==> config.mk <==
export PLATFORM = ihp-sg13g2
export DESIGN_NAME = button_led_ctrl_flat
export DESIGN_NICKNAME = d
export VERILOG_FILES = /design/src/rtl/button_led_ctrl_if.sv /design/src/rtl/button_led_ctrl.sv /design/src/flat_wrapper.sv
export SDC_FILE = /design/constraint.sdc
export NUM_CORES = 1
export LEC_CHECK = 0
export BUFFER_PORTS_ARGS = -buffer_cell sg13g2_buf_2
export CAP_MARGIN = 0
export CORE_MARGIN = 30
export CORE_UTILIZATION = 56
export DETAILED_ROUTE_END_ITERATION = 7
export PLACE_DENSITY = 0.79
export RECOVER_POWER = 50
export SLEW_MARGIN = 20
export SYNTH_ARGS = -nofsm -noshare
export SYNTH_HDL_FRONTEND = slang
export SYNTH_SLANG_ARGS = --single-unit
==> constraint.sdc <==
create_clock -name clk -period 0.94 [get_ports clk]
set_input_delay 0.047 -clock clk [delete_from_list [all_inputs] [get_ports clk]]
set_output_delay 0.047 -clock clk [all_outputs]
set_load 0.02 [all_outputs]
==> src/rtl/button_led_ctrl_if.sv <==
// Board-side signal bundle for button_led_ctrl: raw buttons in, LED bank, mode and press pulses out.
// The master side drives the buttons; the slave side is the controller.
interface button_led_ctrl_if #(
  parameter int LED_W = 3
);
  logic             button_0;
  logic             button_1;
  logic             button_2;
  logic [LED_W-1:0] led;
  logic             mode;
  logic [2:0]       press;

  modport master (
    output button_0, button_1, button_2,
    input  led, mode, press
  );

  modport slave (
    input  button_0, button_1, button_2,
    output led, mode, press
  );
endinterface

==> src/rtl/button_led_ctrl.sv <==
// Synchronises and debounces three active-low buttons, emits one-cycle press pulses,
// and drives an LED bank as a binary counter (COUNT) or a rotating one-hot (SHIFT).
module button_led_ctrl #(
  parameter int LED_W           = 3,
  parameter int DEBOUNCE_CYCLES = 4,
  parameter int SYNC_STAGES     = 2
) (
  input logic              clk,
  input logic              rst_n,
  button_led_ctrl_if.slave bus
);
  localparam int                CNT_W    = $clog2(DEBOUNCE_CYCLES + 1);
  localparam logic [CNT_W-1:0]  CNT_LAST = CNT_W'(DEBOUNCE_CYCLES - 1);
  localparam logic [LED_W-1:0]  LED_ONE  = LED_W'(1);

  logic [2:0]             btn_raw;
  logic [SYNC_STAGES-1:0] sync_q [3];
  logic [SYNC_STAGES-1:0] sync_d [3];
  logic [CNT_W-1:0]       cnt_q  [3];
  logic [CNT_W-1:0]       cnt_d  [3];
  logic [2:0]             db_q, db_d;
  logic [2:0]             db_prev_q, db_prev_d;
  logic [2:0]             press_q, press_d;
  logic [LED_W-1:0]       led_q, led_d;
  logic                   mode_q, mode_d;

  assign btn_raw = {bus.button_2, bus.button_1, bus.button_0};

  // NOTE: every variable gets a default before any branch so no latch is inferred.
  always_comb begin
    db_d      = db_q;
    db_prev_d = db_q;
    // Falling edge of the debounced level, registered once more to line up the pulse.
    press_d   = db_prev_q & ~db_q;
    for (int i = 0; i < 3; i++) begin
      sync_d[i] = {sync_q[i][SYNC_STAGES-2:0], btn_raw[i]};
      cnt_d[i]  = '0;
      if (sync_q[i][SYNC_STAGES-1] != db_q[i]) begin
        if (cnt_q[i] == CNT_LAST) begin
          db_d[i] = ~db_q[i];
        end else begin
          cnt_d[i] = cnt_q[i] + CNT_W'(1);
        end
      end
    end
  end

  always_comb begin
    led_d  = led_q;
    mode_d = mode_q;
    if (press_q[2]) begin
      mode_d = ~mode_q;
      // A blank bank would stay blank forever under rotation, so seed it.
      if (!mode_q && led_q == '0) begin
        led_d = LED_ONE;
      end
    end else if (press_q[0] && !press_q[1]) begin
      led_d = mode_q ? {led_q[LED_W-2:0], led_q[LED_W-1]} : led_q + LED_ONE;
    end else if (press_q[1] && !press_q[0]) begin
      led_d = mode_q ? {led_q[0], led_q[LED_W-1:1]} : led_q - LED_ONE;
    end
  end

  // NOTE: sequential state uses non-blocking assignments only.
  always_ff @(posedge clk or negedge rst_n) begin
    if (!rst_n) begin
      for (int i = 0; i < 3; i++) begin
        sync_q[i] <= '1;
        cnt_q[i]  <= '0;
      end
      db_q      <= '1;
      db_prev_q <= '1;
      press_q   <= '0;
      led_q     <= '0;
      mode_q    <= 1'b0;
    end else begin
      for (int i = 0; i < 3; i++) begin
        sync_q[i] <= sync_d[i];
        cnt_q[i]  <= cnt_d[i];
      end
      db_q      <= db_d;
      db_prev_q <= db_prev_d;
      press_q   <= press_d;
      led_q     <= led_d;
      mode_q    <= mode_d;
    end
  end

  assign bus.led   = led_q;
  assign bus.mode  = mode_q;
  assign bus.press = press_q;
endmodule

==> src/flat_wrapper.sv <==
// flat-port wrapper written by rule: the top's interface ports become plain ports
module button_led_ctrl_flat 
#(
  parameter int LED_W           = 3,
  parameter int DEBOUNCE_CYCLES = 4,
  parameter int SYNC_STAGES     = 2
)
  (clk, rst_n, bus_button_0, bus_button_1, bus_button_2, bus_led, bus_mode, bus_press);
  button_led_ctrl_if #(.LED_W(LED_W)) bus_i ();
  input logic clk;
  input logic rst_n;
  input wire logic [$bits(bus_i.button_0)-1:0] bus_button_0;
  input wire logic [$bits(bus_i.button_1)-1:0] bus_button_1;
  input wire logic [$bits(bus_i.button_2)-1:0] bus_button_2;
  output wire logic [$bits(bus_i.led)-1:0] bus_led;
  output wire logic [$bits(bus_i.mode)-1:0] bus_mode;
  output wire logic [$bits(bus_i.press)-1:0] bus_press;
  assign bus_i.button_0 = bus_button_0;
  assign bus_i.button_1 = bus_button_1;
  assign bus_i.button_2 = bus_button_2;
  assign bus_led = bus_i.led;
  assign bus_mode = bus_i.mode;
  assign bus_press = bus_i.press;
  button_led_ctrl #(.LED_W(LED_W), .DEBOUNCE_CYCLES(DEBOUNCE_CYCLES), .SYNC_STAGES(SYNC_STAGES)) u_core (.clk(clk), .rst_n(rst_n), .bus(bus_i));
endmodule
; Yosys cells after proc, flatten, opt, wreduce, memory -nomap -nowiden
; Cells that the tools add are included.
[op_classes]
magnitude_cmp = 0
reduce_logical = 12
n_div = 0
n_mux = 12
n_shift = 0
n_eq_ne = 7
n_mul = 0
bitwise = 6
add_sub_neg = 5
[ops]
columns = operator, n
row1 = two-way mux 3 bit, 12
row2 = adder 3 x 1 -> 3 bit (second input constant), 4
row3 = equality test 3 x 2 -> 1 bit (second input constant), 3
row4 = AND reduction 2 bit, 4
row5 = NOT 1 bit, 4
row6 = bitwise AND 3 bit, 1
row7 = logical AND 1 bit, 3
row8 = logical NOT 1 bit, 3
row9 = logical NOT 3 bit, 1
row10 = inequality test 1 bit, 3
row11 = NOT 3 bit, 1
row12 = nonzero test 3 bit, 1
row13 = subtractor 3 x 1 -> 3 bit (second input constant), 1
row14 = inequality test 2 bit (second input constant), 1
[word_totals]
latchBits = 0
wordCells = 55
mem_bits_rw = 0
memories = 0
regBits = 28
input_bits = 5
romBits = 0

; Depth between registers and ports, before layout
; Gate-level depths: netlist of the first run.
[depth]
depth_word = 5
ltp_mapped = 6

; Worst setup path before layout of the first run
; OpenSTA, ideal clock, no wires.
[synth_timing]
path_type = register -> register
start = register u_core.press_q[0], in the netlist u_core.bus.press[0]
end = register u_core.led_q[2], in the netlist u_core.bus.led[2]
path_buffers = 0
arrival_time_ns = 0.743
stages_incl_launch_ff = 6
slack_ns = 0.069
cell_sequence = dfrbpq_1 nor2b_2 nand2_1 o21ai_1 a22oi_1 o21ai_1
[synth_via]
elab_chain_len = 4
word_cells_on_any_way = 7
cone_classes = mux: 2 / reduce/logical: 5
[synth_lines]
columns = item, line
row1 = from (decl), button_led_ctrl.sv:23  ; logic [2:0] press_q, press_d;
row2 = from (signal assigned), button_led_ctrl.sv:83  ; press_q <= press_d;
row3 = logical NOT 1 bit, button_led_ctrl.sv:59  ; end else if (press_q[1] && !press_q[0]) begin
row4 = logical AND 1 bit, button_led_ctrl.sv:59
row5 = nonzero test 3 bit (no line), --
row6 = AND reduction 2 bit (no line), --
row7 = to (signal assigned), button_led_ctrl.sv:84  ; led_q <= led_d;
row8 = to (decl), button_led_ctrl.sv:24  ; logic [LED_W-1:0] led_q, led_d;
; Parallel ways exist; a longest one is shown, timed or not.
; A chain may end at the register's enable or synchronous reset.

; Final worst setup path of the first run
[layout_timing]
start = register u_core.led_q[1], in the netlist u_core.bus.led[1]
end = register u_core.led_q[1], in the netlist u_core.bus.led[1]
[layout_via]
elab_chain_len = 5
word_cells_on_any_way = 11
cone_classes = add/sub: 2 / eq/ne: 1 / mux: 5 / reduce/logical: 3
[layout_lines]
columns = item, line
row1 = subtractor 3 x 1 -> 3 bit, button_led_ctrl.sv:60  ; led_d = mode_q ? {led_q[0], led_q[LED_W-1:1]} : led_q - LED_ONE;
row2 = two-way mux 3 bit, button_led_ctrl.sv:60
row3 = two-way mux 3 bit, button_led_ctrl.sv:59
row4 = two-way mux 3 bit, button_led_ctrl.sv:57  ; end else if (press_q[0] && !press_q[1]) begin
row5 = two-way mux 3 bit, button_led_ctrl.sv:51  ; if (press_q[2]) begin
; Parallel ways exist; a longest one is shown, timed or not. The select of a mux whose other input is x is not followed.

==> results.toml, run 1 <==
[min_path]
hold_class = "in2async"

[clock_network]
cts_sinks = 28
clock_path_buffers = 2
clk_latency_ps = 200
clkTransAtPathRegs_ps = 80
cts_inserted_buffers = 5
cts_root_buf = "buf_2"
cts_tree = "done"
post-cts-setup-buffer-count = 0
h-tree-depth = 2

[floorplanning]
num_io_pins = 12
rows = 16
die-area_um2 = 15000
fp.dieH_um = 123
start_util_pct = 58.6
nWellTaps = 0
core_um2 = 3740
die_x_um = 123

[synth]
synth_area_um2 = 2190
synth_comb_area_leader = "simple AND/OR/NAND/NOR gates"
synth-xor-area-share_pct = 4.63
yosysWarnings = 1
synthMuxAreaShare_pct = 2.48
synthTopCellsByArea = "dfrbpq_1, nor2_1, xnor2_1"
synth_compound_area_share_pct = 9.59
yosys.area.top_type_share_pct = 62.5
yosys.area_share.simple_pct = 14.4
synth_area_per_cell_um2 = 20.3
synth_cell_types = 21
syn-num-nets = 113
synth-seq-area-share_pct = 62.5
ys_ff_latch = 28
yosysTopAreaCell = "dfrbpq_1"
postSynthCellCount = 108

[timing]
post-route-period-util_pct = 92.7
rsz0062_at_grt = "false"
worst_pin_slew_ps = 222
finalSetupViolations = 0
fin_ws_ps = 68.7
final-max-slew-violation-count = 0
setup_tns_ps = 0
hold_viol = 0
maxSlewHeadroom_pct = 91.1
drv_fanout = 0
skew_ps = 8.15
layout_min_cycle_time_ps = 871
max_freq_mhz = 1150

[worst_setup_path]
end_kind = "register"
crit_top_cell = "o21ai_1"
cp_slowest_stage_delay_ps = 200
cp_slowest_cell = "dfrbpq_1"
criticalPathCategory = "reg2reg"
critical_path_peak_fanout = 8
crit_required_ps = 1010
path_cells = "buf_2 -> buf_4 -> nand2_1 -> o21ai_1 -> a22oi_1 -> o21ai_1"
crit_buf_inv = 2
crit_arrival_ps = 940
cp_top_family = "compound AO/OA/AOI/OAI gates"
cp-start-kind = "register"

[placement]
gp_congestion = 0.489
pre_cts_ws_ps = 31.5
dp_hpwl_um = 2290
numPortBuffers = 11

[power_and_ir_drop]
total_power_uw = 3800
ir_drop_v = 0.00690
power.density_nw_per_um2 = 1580
power.leakage_uw = 0.0970
p_comb_share_pct = 29.6
switching_share_pct = 26.9
p_seq_share_pct = 62.0
clockPowerShare_pct = 8.4
p_switching_uw = 1020
intPower_uw = 2780

[detailed_routing]
first_pass_iters = 4
drt_iter0_drc = 28
drc = 0
viasPerCell = 5.86
wl_um = 3040
detail-route-antenna-nets = 0
vias = 815
wl_per_cell_um = 21.9

[global_route]
grt_util_all_layers_pct = 2.81
grt_max_degree = 9
grt_pass1_vias = 783
overflow = 0
antenna_found_initial = 0
grt_pass1_wl_um = 4740

[final_layout]
final_nets = 146
num_antenna_cells = 0
drive_gt1_share_pct = 17.3
areaGrowthSynthToFinish_pct = 10.0
final_cell_mix = "dfrbpq_1, buf_2, nor2_1, buf_1"
layout_commonest_cell = "dfrbpq_1"

[status]
status = "complete, no violations"

[flow_run]
drv_cap = 0
## cell type report
cell class	count	area, um^2
timing repair buffer	30	278
multi-input combinational	70	682
sequential	28	1380
fill	180	1330
clock buffer	5	45.4
inverter	6	32.7
## power by group through the flow
stage	combinational (uW)	clock [uW]	sequential, uW
2_1_floorplan	830	0	2410
3_3_place_gp	1030	0	2360
3_5_place_dp	1100	0	2380
4_1_cts	1110	332	2350
5_1_grt	1250	370	2400
6_report	1130	320	2360
## cells in the mapped netlist, drive strengths merged
master	number
xnor2	6
nor2b	6
o21ai	9
nand2	9
inv	6
dfrbpq	28
buf	4
nor2	14
xor2	1
nand2b	5
nand3	1
mux2	3
a221oi	1
a21oi	6
or2	1
nor3	3
a22oi	5
## repair_timing
action,CTS,global route
gates resized for setup,0,7
endpoints found under the setup margin,0,3
hold buffers,3,0
hold endpoints to repair,3,0
## flip-flops by register name, summed over array words and instances, names as in the netlist
register,count
u_core.bus.press,3
u_core.bus.led,3
u_core.bus.mode,1
u_core.sync_q,3
u_core.db_prev_q,3
u_core.db_prev_d,3
u_core.sync_d,3
u_core.cnt_q,9
## metrics by stage
stage	util, %	cells	hold slack, ps	area (um^2)
after global routing	64.4	139	138	2410
after CTS	64.1	139	70.4	2400
after detailed placement	61.5	131	158	2300
after global placement	61.3	130	159	2300
after floorplan	-	108	97.8	2190
final	64.4	139	142	2410
## cells by family after synthesis
logic type                after synthesis
DFF                                    28
buffers and inverters                  10
AOI/OAI and AO/OA                      21
and+or+nand+nor                        39
muxes                                   3
xor gates and xnor gates                7
## layer usage
metal   vias up  wire (um)  GRT usage, %
Metal3       15       1280          4.45
Metal5        -          0             0
Metal2      356       1680          7.06
Metal4        0         84             0
Metal1      444          -             -
## final timing paths
check,start,to,slack (ps),depth (start not counted)
worst max-delay path,u_core.bus.led[1]$_DFFE_PN0P_,u_core.bus.led[1]$_DFFE_PN0P_,70,6
worst min-delay path,rst_n,u_core.sync_q[5]$_DFF_PN1_,140,1
worst max register to register,u_core.bus.led[1]$_DFFE_PN0P_,u_core.bus.led[1]$_DFFE_PN0P_,70,6
worst min register to register,u_core.sync_d[5]$_DFF_PN1_,u_core.sync_q[5]$_DFF_PN1_,190,0
max in group asynchronous,rst_n,u_core.bus.led[1]$_DFFE_PN0P_,500,2
min in group clk,u_core.sync_d[5]$_DFF_PN1_,u_core.sync_q[5]$_DFF_PN1_,190,0
(Power assumes the default switching activity.)
==> inputs of run 2 (changes only) <==
--- a/config.mk
+++ b/config.mk
@@ -10,7 +10,7 @@
 export CORE_MARGIN = 30
 export CORE_UTILIZATION = 56
 export DETAILED_ROUTE_END_ITERATION = 7
-export PLACE_DENSITY = 0.79
+export PLACE_DENSITY_LB_ADDON = 0.2
 export RECOVER_POWER = 50
 export SLEW_MARGIN = 20
 export SYNTH_ARGS = -nofsm -noshare
==> run 2 against run 1 <==
  * Final cell count fell by 3.6%
  * First-iteration DRC count fell by 14%
  * Die area did not move
  * Combinational power fell by 8%
  * Wire length fell by 2.0%
  * Sequential power barely moved
  * Worst setup slack got worse by 16 ps
  * Maximum frequency fell by 1.8%
  * Utilization fell by 1.2 points
  * Critical path type unchanged
  * Critical endpoint unchanged
==> results.toml, run 2 (synthesis gave the netlist of run 1 again) <==
[status]
status = "complete, no violations"

[min_path]
hold_class = "in2async"

[clock_network]
post-cts-setup-buffer-count = 0
cts_root_buf = "buf_2"
clock_path_buffers = 2
cts_tree = "done"
h-tree-depth = 2
clk_latency_ps = 200
cts_inserted_buffers = 5
clkTransAtPathRegs_ps = 70
cts_sinks = 28

[floorplanning]
start_util_pct = 58.6
die_x_um = 123
nWellTaps = 0
die-area_um2 = 15000
num_io_pins = 12
fp.dieH_um = 123
core_um2 = 3740
rows = 16

[timing]
maxSlewHeadroom_pct = 91.4
skew_ps = 4.96
finalSetupViolations = 0
hold_viol = 0
rsz0062_at_grt = "false"
layout_min_cycle_time_ps = 888
drv_fanout = 0
worst_pin_slew_ps = 216
setup_tns_ps = 0
final-max-slew-violation-count = 0
max_freq_mhz = 1130
post-route-period-util_pct = 94.4
hold_ws_ps = 136

[global_route]
grt_pass1_vias = 844
antenna_found_initial = 0
grt_max_degree = 9
overflow = 0
grt_pass1_wl_um = 5130
grt_util_all_layers_pct = 3.00

[worst_setup_path]
criticalPathCategory = "reg2reg"
rrSetupSlack_ps = 50
crit_buf_inv = 1
critical_path_peak_fanout = 6
end_kind = "register"
crit_required_ps = 1020
crit_arrival_ps = 960
reg2reg_depth = 5
cp_slowest_cell = "dfrbpq_1"
worstReg2RegStart = "u_core.bus.press[0]$_DFF_PN0_"
cp_top_family = "compound AO/OA/AOI/OAI gates"
crit_top_cell = "o21ai_1"
cp-start-kind = "register"
reg2reg_to = "u_core.bus.led[1]$_DFFE_PN0P_"
cp_slowest_stage_delay_ps = 220
path_cells = "buf_1 -> nand2b_1 -> o21ai_1 -> a22oi_1 -> o21ai_1"

[power_and_ir_drop]
clockPowerShare_pct = 8.7
p_switching_uw = 1010
power.leakage_uw = 0.0976
intPower_uw = 2730
p_seq_share_pct = 63.5
p_comb_share_pct = 27.7
power.density_nw_per_um2 = 1580
total_power_uw = 3740
switching_share_pct = 27.0
ir_drop_v = 0.0142

[detailed_routing]
wl_per_cell_um = 22.2
drc = 0
drt_iter0_drc = 24
first_pass_iters = 4
wl_um = 2980
detail-route-antenna-nets = 0
vias = 775
viasPerCell = 5.78

[final_layout]
largest_reg_flops = 9
areaGrowthSynthToFinish_pct = 7.94
num_antenna_cells = 0
utilization_pct = 63.2
drive_gt1_share_pct = 15.7
final_nets = 141
layout_commonest_cell = "dfrbpq_1"
regMostFlops = "u_core.cnt_q"
final_cell_mix = "dfrbpq_1, buf_2, nor2_1, buf_1"

[placement]
dp_hpwl_um = 2260
numPortBuffers = 11
gp_congestion = 0.493

[flow_run]
drv_cap = 0
run 2: changes by cell type in the layout (fill, tap and decap cells not counted):
cell      change
dfrbpq_1      +1
buf_1         -2
dfrbpq_2      -1
buf_2         -2
buf_4         -1
nor2b_1       -1
nor2b_2       +1
run 2: how the worst max path moves through the flow:
stage	end	start	cells after the start	slack, ps
after floorplan	u_core.bus.led[2]$_DFFE_PN0P_	u_core.bus.press[0]$_DFF_PN0_	5	70
after global placement	u_core.bus.led[1]$_DFFE_PN0P_	u_core.bus.led[1]$_DFFE_PN0P_	5	130
final	u_core.bus.led[1]$_DFFE_PN0P_	u_core.bus.press[0]$_DFF_PN0_	5	50
after global routing	u_core.bus.led[1]$_DFFE_PN0P_	u_core.bus.press[0]$_DFF_PN0_	5	20
after detailed placement	u_core.bus.led[1]$_DFFE_PN0P_	u_core.bus.led[1]$_DFFE_PN0P_	5	80
after CTS	u_core.bus.led[1]$_DFFE_PN0P_	u_core.bus.led[1]$_DFFE_PN0P_	5	60
run 2: power groups by stage:
stage | clock network (uW) | logic [uW] | registers, uW
CTS | 340 | 1040 | 2370
finish | 326 | 1040 | 2380
detailed placement | 0 | 1020 | 2410
global placement | 0 | 977 | 2390
global route | 373 | 1160 | 2420
floorplan | 0 | 830 | 2410
run 2: cell type report:
cell class / count / area, um^2
clock buffers: 5 / 45.4
fillers: 188 / 1380
inverters: 6 / 32.7
multi-input cells: 70 / 686
flip-flops and latches: 28 / 1370
repair buffers: 25 / 230
run 2: worst reg2reg max path, stage by stage (launching register included):
cell	delay [ps]
dfrbpq_1	220
buf_1	150
nand2b_1	80
o21ai_1	100
a22oi_1	110
o21ai_1	110
run 2: metal layers:
| metal | vias up | wire, um | global-route usage [%] |
|---|---|---|---|
| Metal1 | 435 | - | - |
| Metal2 | 332 | 1670 | 7.95 |
| Metal3 | 8 | 1280 | 4.45 |
| Metal4 | 0 | 23 | 0 |
| Metal5 | - | 0 | 0 |
run 2: metrics by stage:
stage | setup slack [ps] | area (um^2) | cells
after floorplan | 69.3 | 2190 | 108
after global placement | 128 | 2270 | 126
after detailed placement | 78.6 | 2270 | 126
after CTS | 58.0 | 2360 | 134
after global routing | 20.1 | 2370 | 134
final | 52.4 | 2370 | 134
run 2: timing repair:
item | CTS | global route
hold buffers | 3 | 0
endpoints found under the hold margin | 3 | 0
gates resized for setup | 0 | 3
endpoints found under the setup margin | 0 | 2
==> inputs of run 3 (changes only) <==
--- a/config.mk
+++ b/config.mk
@@ -7,9 +7,10 @@
 export LEC_CHECK = 0
 export BUFFER_PORTS_ARGS = -buffer_cell sg13g2_buf_2
 export CAP_MARGIN = 0
-export CORE_MARGIN = 30
-export CORE_UTILIZATION = 56
+export CORE_AREA = 30 30 93 96
+export CTS_BUF_LIST = sg13g2_buf_2 sg13g2_buf_4 sg13g2_buf_8
 export DETAILED_ROUTE_END_ITERATION = 7
+export DIE_AREA = 0 0 123 126
 export PLACE_DENSITY_LB_ADDON = 0.2
 export RECOVER_POWER = 50
 export SLEW_MARGIN = 20
==> run 3 against run 2 <==
  * Cell area down 0.38%
  * Clock skew down 2.4 ps
  * Register-to-register slack better by 40 ps
  * Final cell count down 0.75%
  * Sequential power about the same
  * Maximum frequency up 4.8%
  * Clock power down 2%
  * Critical path depth unchanged
  * Non-clock buffer count down 1
  * Largest power group unchanged
==> results.toml, run 3 (synthesis gave the netlist of run 1 again) <==
[global_route]
grt_util_all_layers_pct = 2.73
antenna_found_initial = 0
overflow = 0
grt_pass1_vias = 778
grt_pass1_wl_um = 4630
grt_max_degree = 9

[clock_network]
cts_tree = "done"
clock_path_buffers = 2
post-cts-setup-buffer-count = 0
clk_latency_ps = 200
cts_sinks = 28
h-tree-depth = 2
cts_inserted_buffers = 5
cts_root_buf = "buf_2"
clkTransAtPathRegs_ps = 70

[final_layout]
final_cell_mix = "dfrbpq_1, buf_2, nor2_1, buf_1"
multiInputGateArea_um2 = 686
seq_area_um2 = 1370
fillers = 210
layout_commonest_cell = "dfrbpq_1"
regMostFlops = "u_core.cnt_q"
num_antenna_cells = 0
areaGrowthSynthToFinish_pct = 7.53
drive_gt1_share_pct = 15.0
largest_reg_flops = 9
final_nets = 140
design_area_um2 = 2360

[detailed_routing]
detail-route-antenna-nets = 0
viasPerCell = 5.80
wl_um = 2830
vias = 771
wl_per_cell_um = 21.3
wl_metal2_um = 1410
drc = 0
dr_wl_metal3_um = 1360
first_pass_iters = 4
wl_metal4_um = 59
drt_iter0_drc = 22

[floorplanning]
core_um2 = 4010
rows = 17
nWellTaps = 0
start_util_pct = 54.7
fp.dieH_um = 126
num_io_pins = 12
die-area_um2 = 15500
die_x_um = 123

[worst_setup_path]
criticalPathCategory = "reg2reg"
reg2reg_depth = 5
worstReg2RegStart = "u_core.bus.press[0]$_DFF_PN0_"
crit_arrival_ps = 920
reg2reg_to = "u_core.bus.led[1]$_DFFE_PN0P_"
cp-start-kind = "register"
path_cells = "buf_1 -> nand2b_1 -> o21ai_1 -> a22oi_1 -> o21ai_1"
rrSetupSlack_ps = 90
end_kind = "register"
critical_path_peak_fanout = 6
crit_buf_inv = 1
crit_top_cell = "o21ai_1"
cp_slowest_cell = "dfrbpq_1"
cp_slowest_stage_delay_ps = 220
cp_top_family = "compound AO/OA/AOI/OAI gates"
crit_required_ps = 1020

[flow_run]
drv_cap = 0

[timing]
rsz0062_at_grt = "false"
setup_tns_ps = 0
skew_ps = 2.59
hold_viol = 0
final-max-slew-violation-count = 0
layout_min_cycle_time_ps = 847
post-route-period-util_pct = 90.1
drv_fanout = 0
max_freq_mhz = 1180
worst_pin_slew_ps = 226
finalSetupViolations = 0
maxSlewHeadroom_pct = 91.0

[placement]
place_area_um2 = 2260
dp_hpwl_um = 2130
numPortBuffers = 11
gp_congestion = 0.492

[power_and_ir_drop]
ir_drop_v = 0.0120
power.leakage_uw = 0.116
power.density_nw_per_um2 = 1570

[min_path]
hold_class = "in2async"

[status]
status = "complete, no violations"
## run 3: changes by cell type in the layout (fill, tap and decap cells not counted)
cell   before  now
buf_2      17   16
## run 3: layer usage
metal / part of all wire (%) / vias up / GRT usage [%]
Metal1: - / 427 / -
Metal2: 50 / 327 / 6.33
Metal3: 48 / 17 / 4.75
Metal4: 2.1 / 0 / 0
Metal5: 0 / - / 0
## run 3: stage by stage
stage          setup WS, ps  utilization (%)  hold WS (ps)  total power (uW)  std cells
6_report               93.1             58.8           154              3710        133
5_1_grt                4.89             58.8           157              3920        133
3_3_place_gp            121             56.4           158              3380        125
3_5_place_dp           89.8             56.4           158              3400        125
4_1_cts                61.9             58.8          74.5              3730        133
2_1_floorplan          69.3                -          97.8              3240        108
## run 3: final cells by class
class	instances	share of cell area (%)
clock buffers	5	1.92
inverters	6	1.38
multi-input cells	70	29.1
flip-flops and latches	28	58.2
repair buffers	24	9.38
## run 3: power breakdown
part / total, uW / internal (uW) / switching, uW
clock: 321 / 107 / 214
combinational: 1030 / 491 / 535
sequential: 2360 / 2130 / 236
## run 3: what timing repair did
| action | in CTS | in global routing |
|---|---|---|
| resized for setup | 0 | 2 |
| hold endpoints to repair | 3 | 0 |
| hold buffers | 3 | 0 |
| endpoints found under the setup margin | 0 | 1 |
## run 3: how the worst max path moves through the flow
stage                     cells after the start                           from  slack [ps]                             to
after floorplan                               5  u_core.bus.press[0]$_DFF_PN0_          70  u_core.bus.led[2]$_DFFE_PN0P_
after global placement                        6  u_core.bus.press[0]$_DFF_PN0_         120  u_core.bus.led[0]$_DFFE_PN0P_
after detailed placement                      5  u_core.bus.led[1]$_DFFE_PN0P_          90  u_core.bus.led[0]$_DFFE_PN0P_
after CTS                                     5  u_core.bus.led[1]$_DFFE_PN0P_          60  u_core.bus.led[0]$_DFFE_PN0P_
after global routing                          5  u_core.bus.press[0]$_DFF_PN0_           5  u_core.bus.led[1]$_DFFE_PN0P_
final                                         5  u_core.bus.press[0]$_DFF_PN0_          90  u_core.bus.led[1]$_DFFE_PN0P_
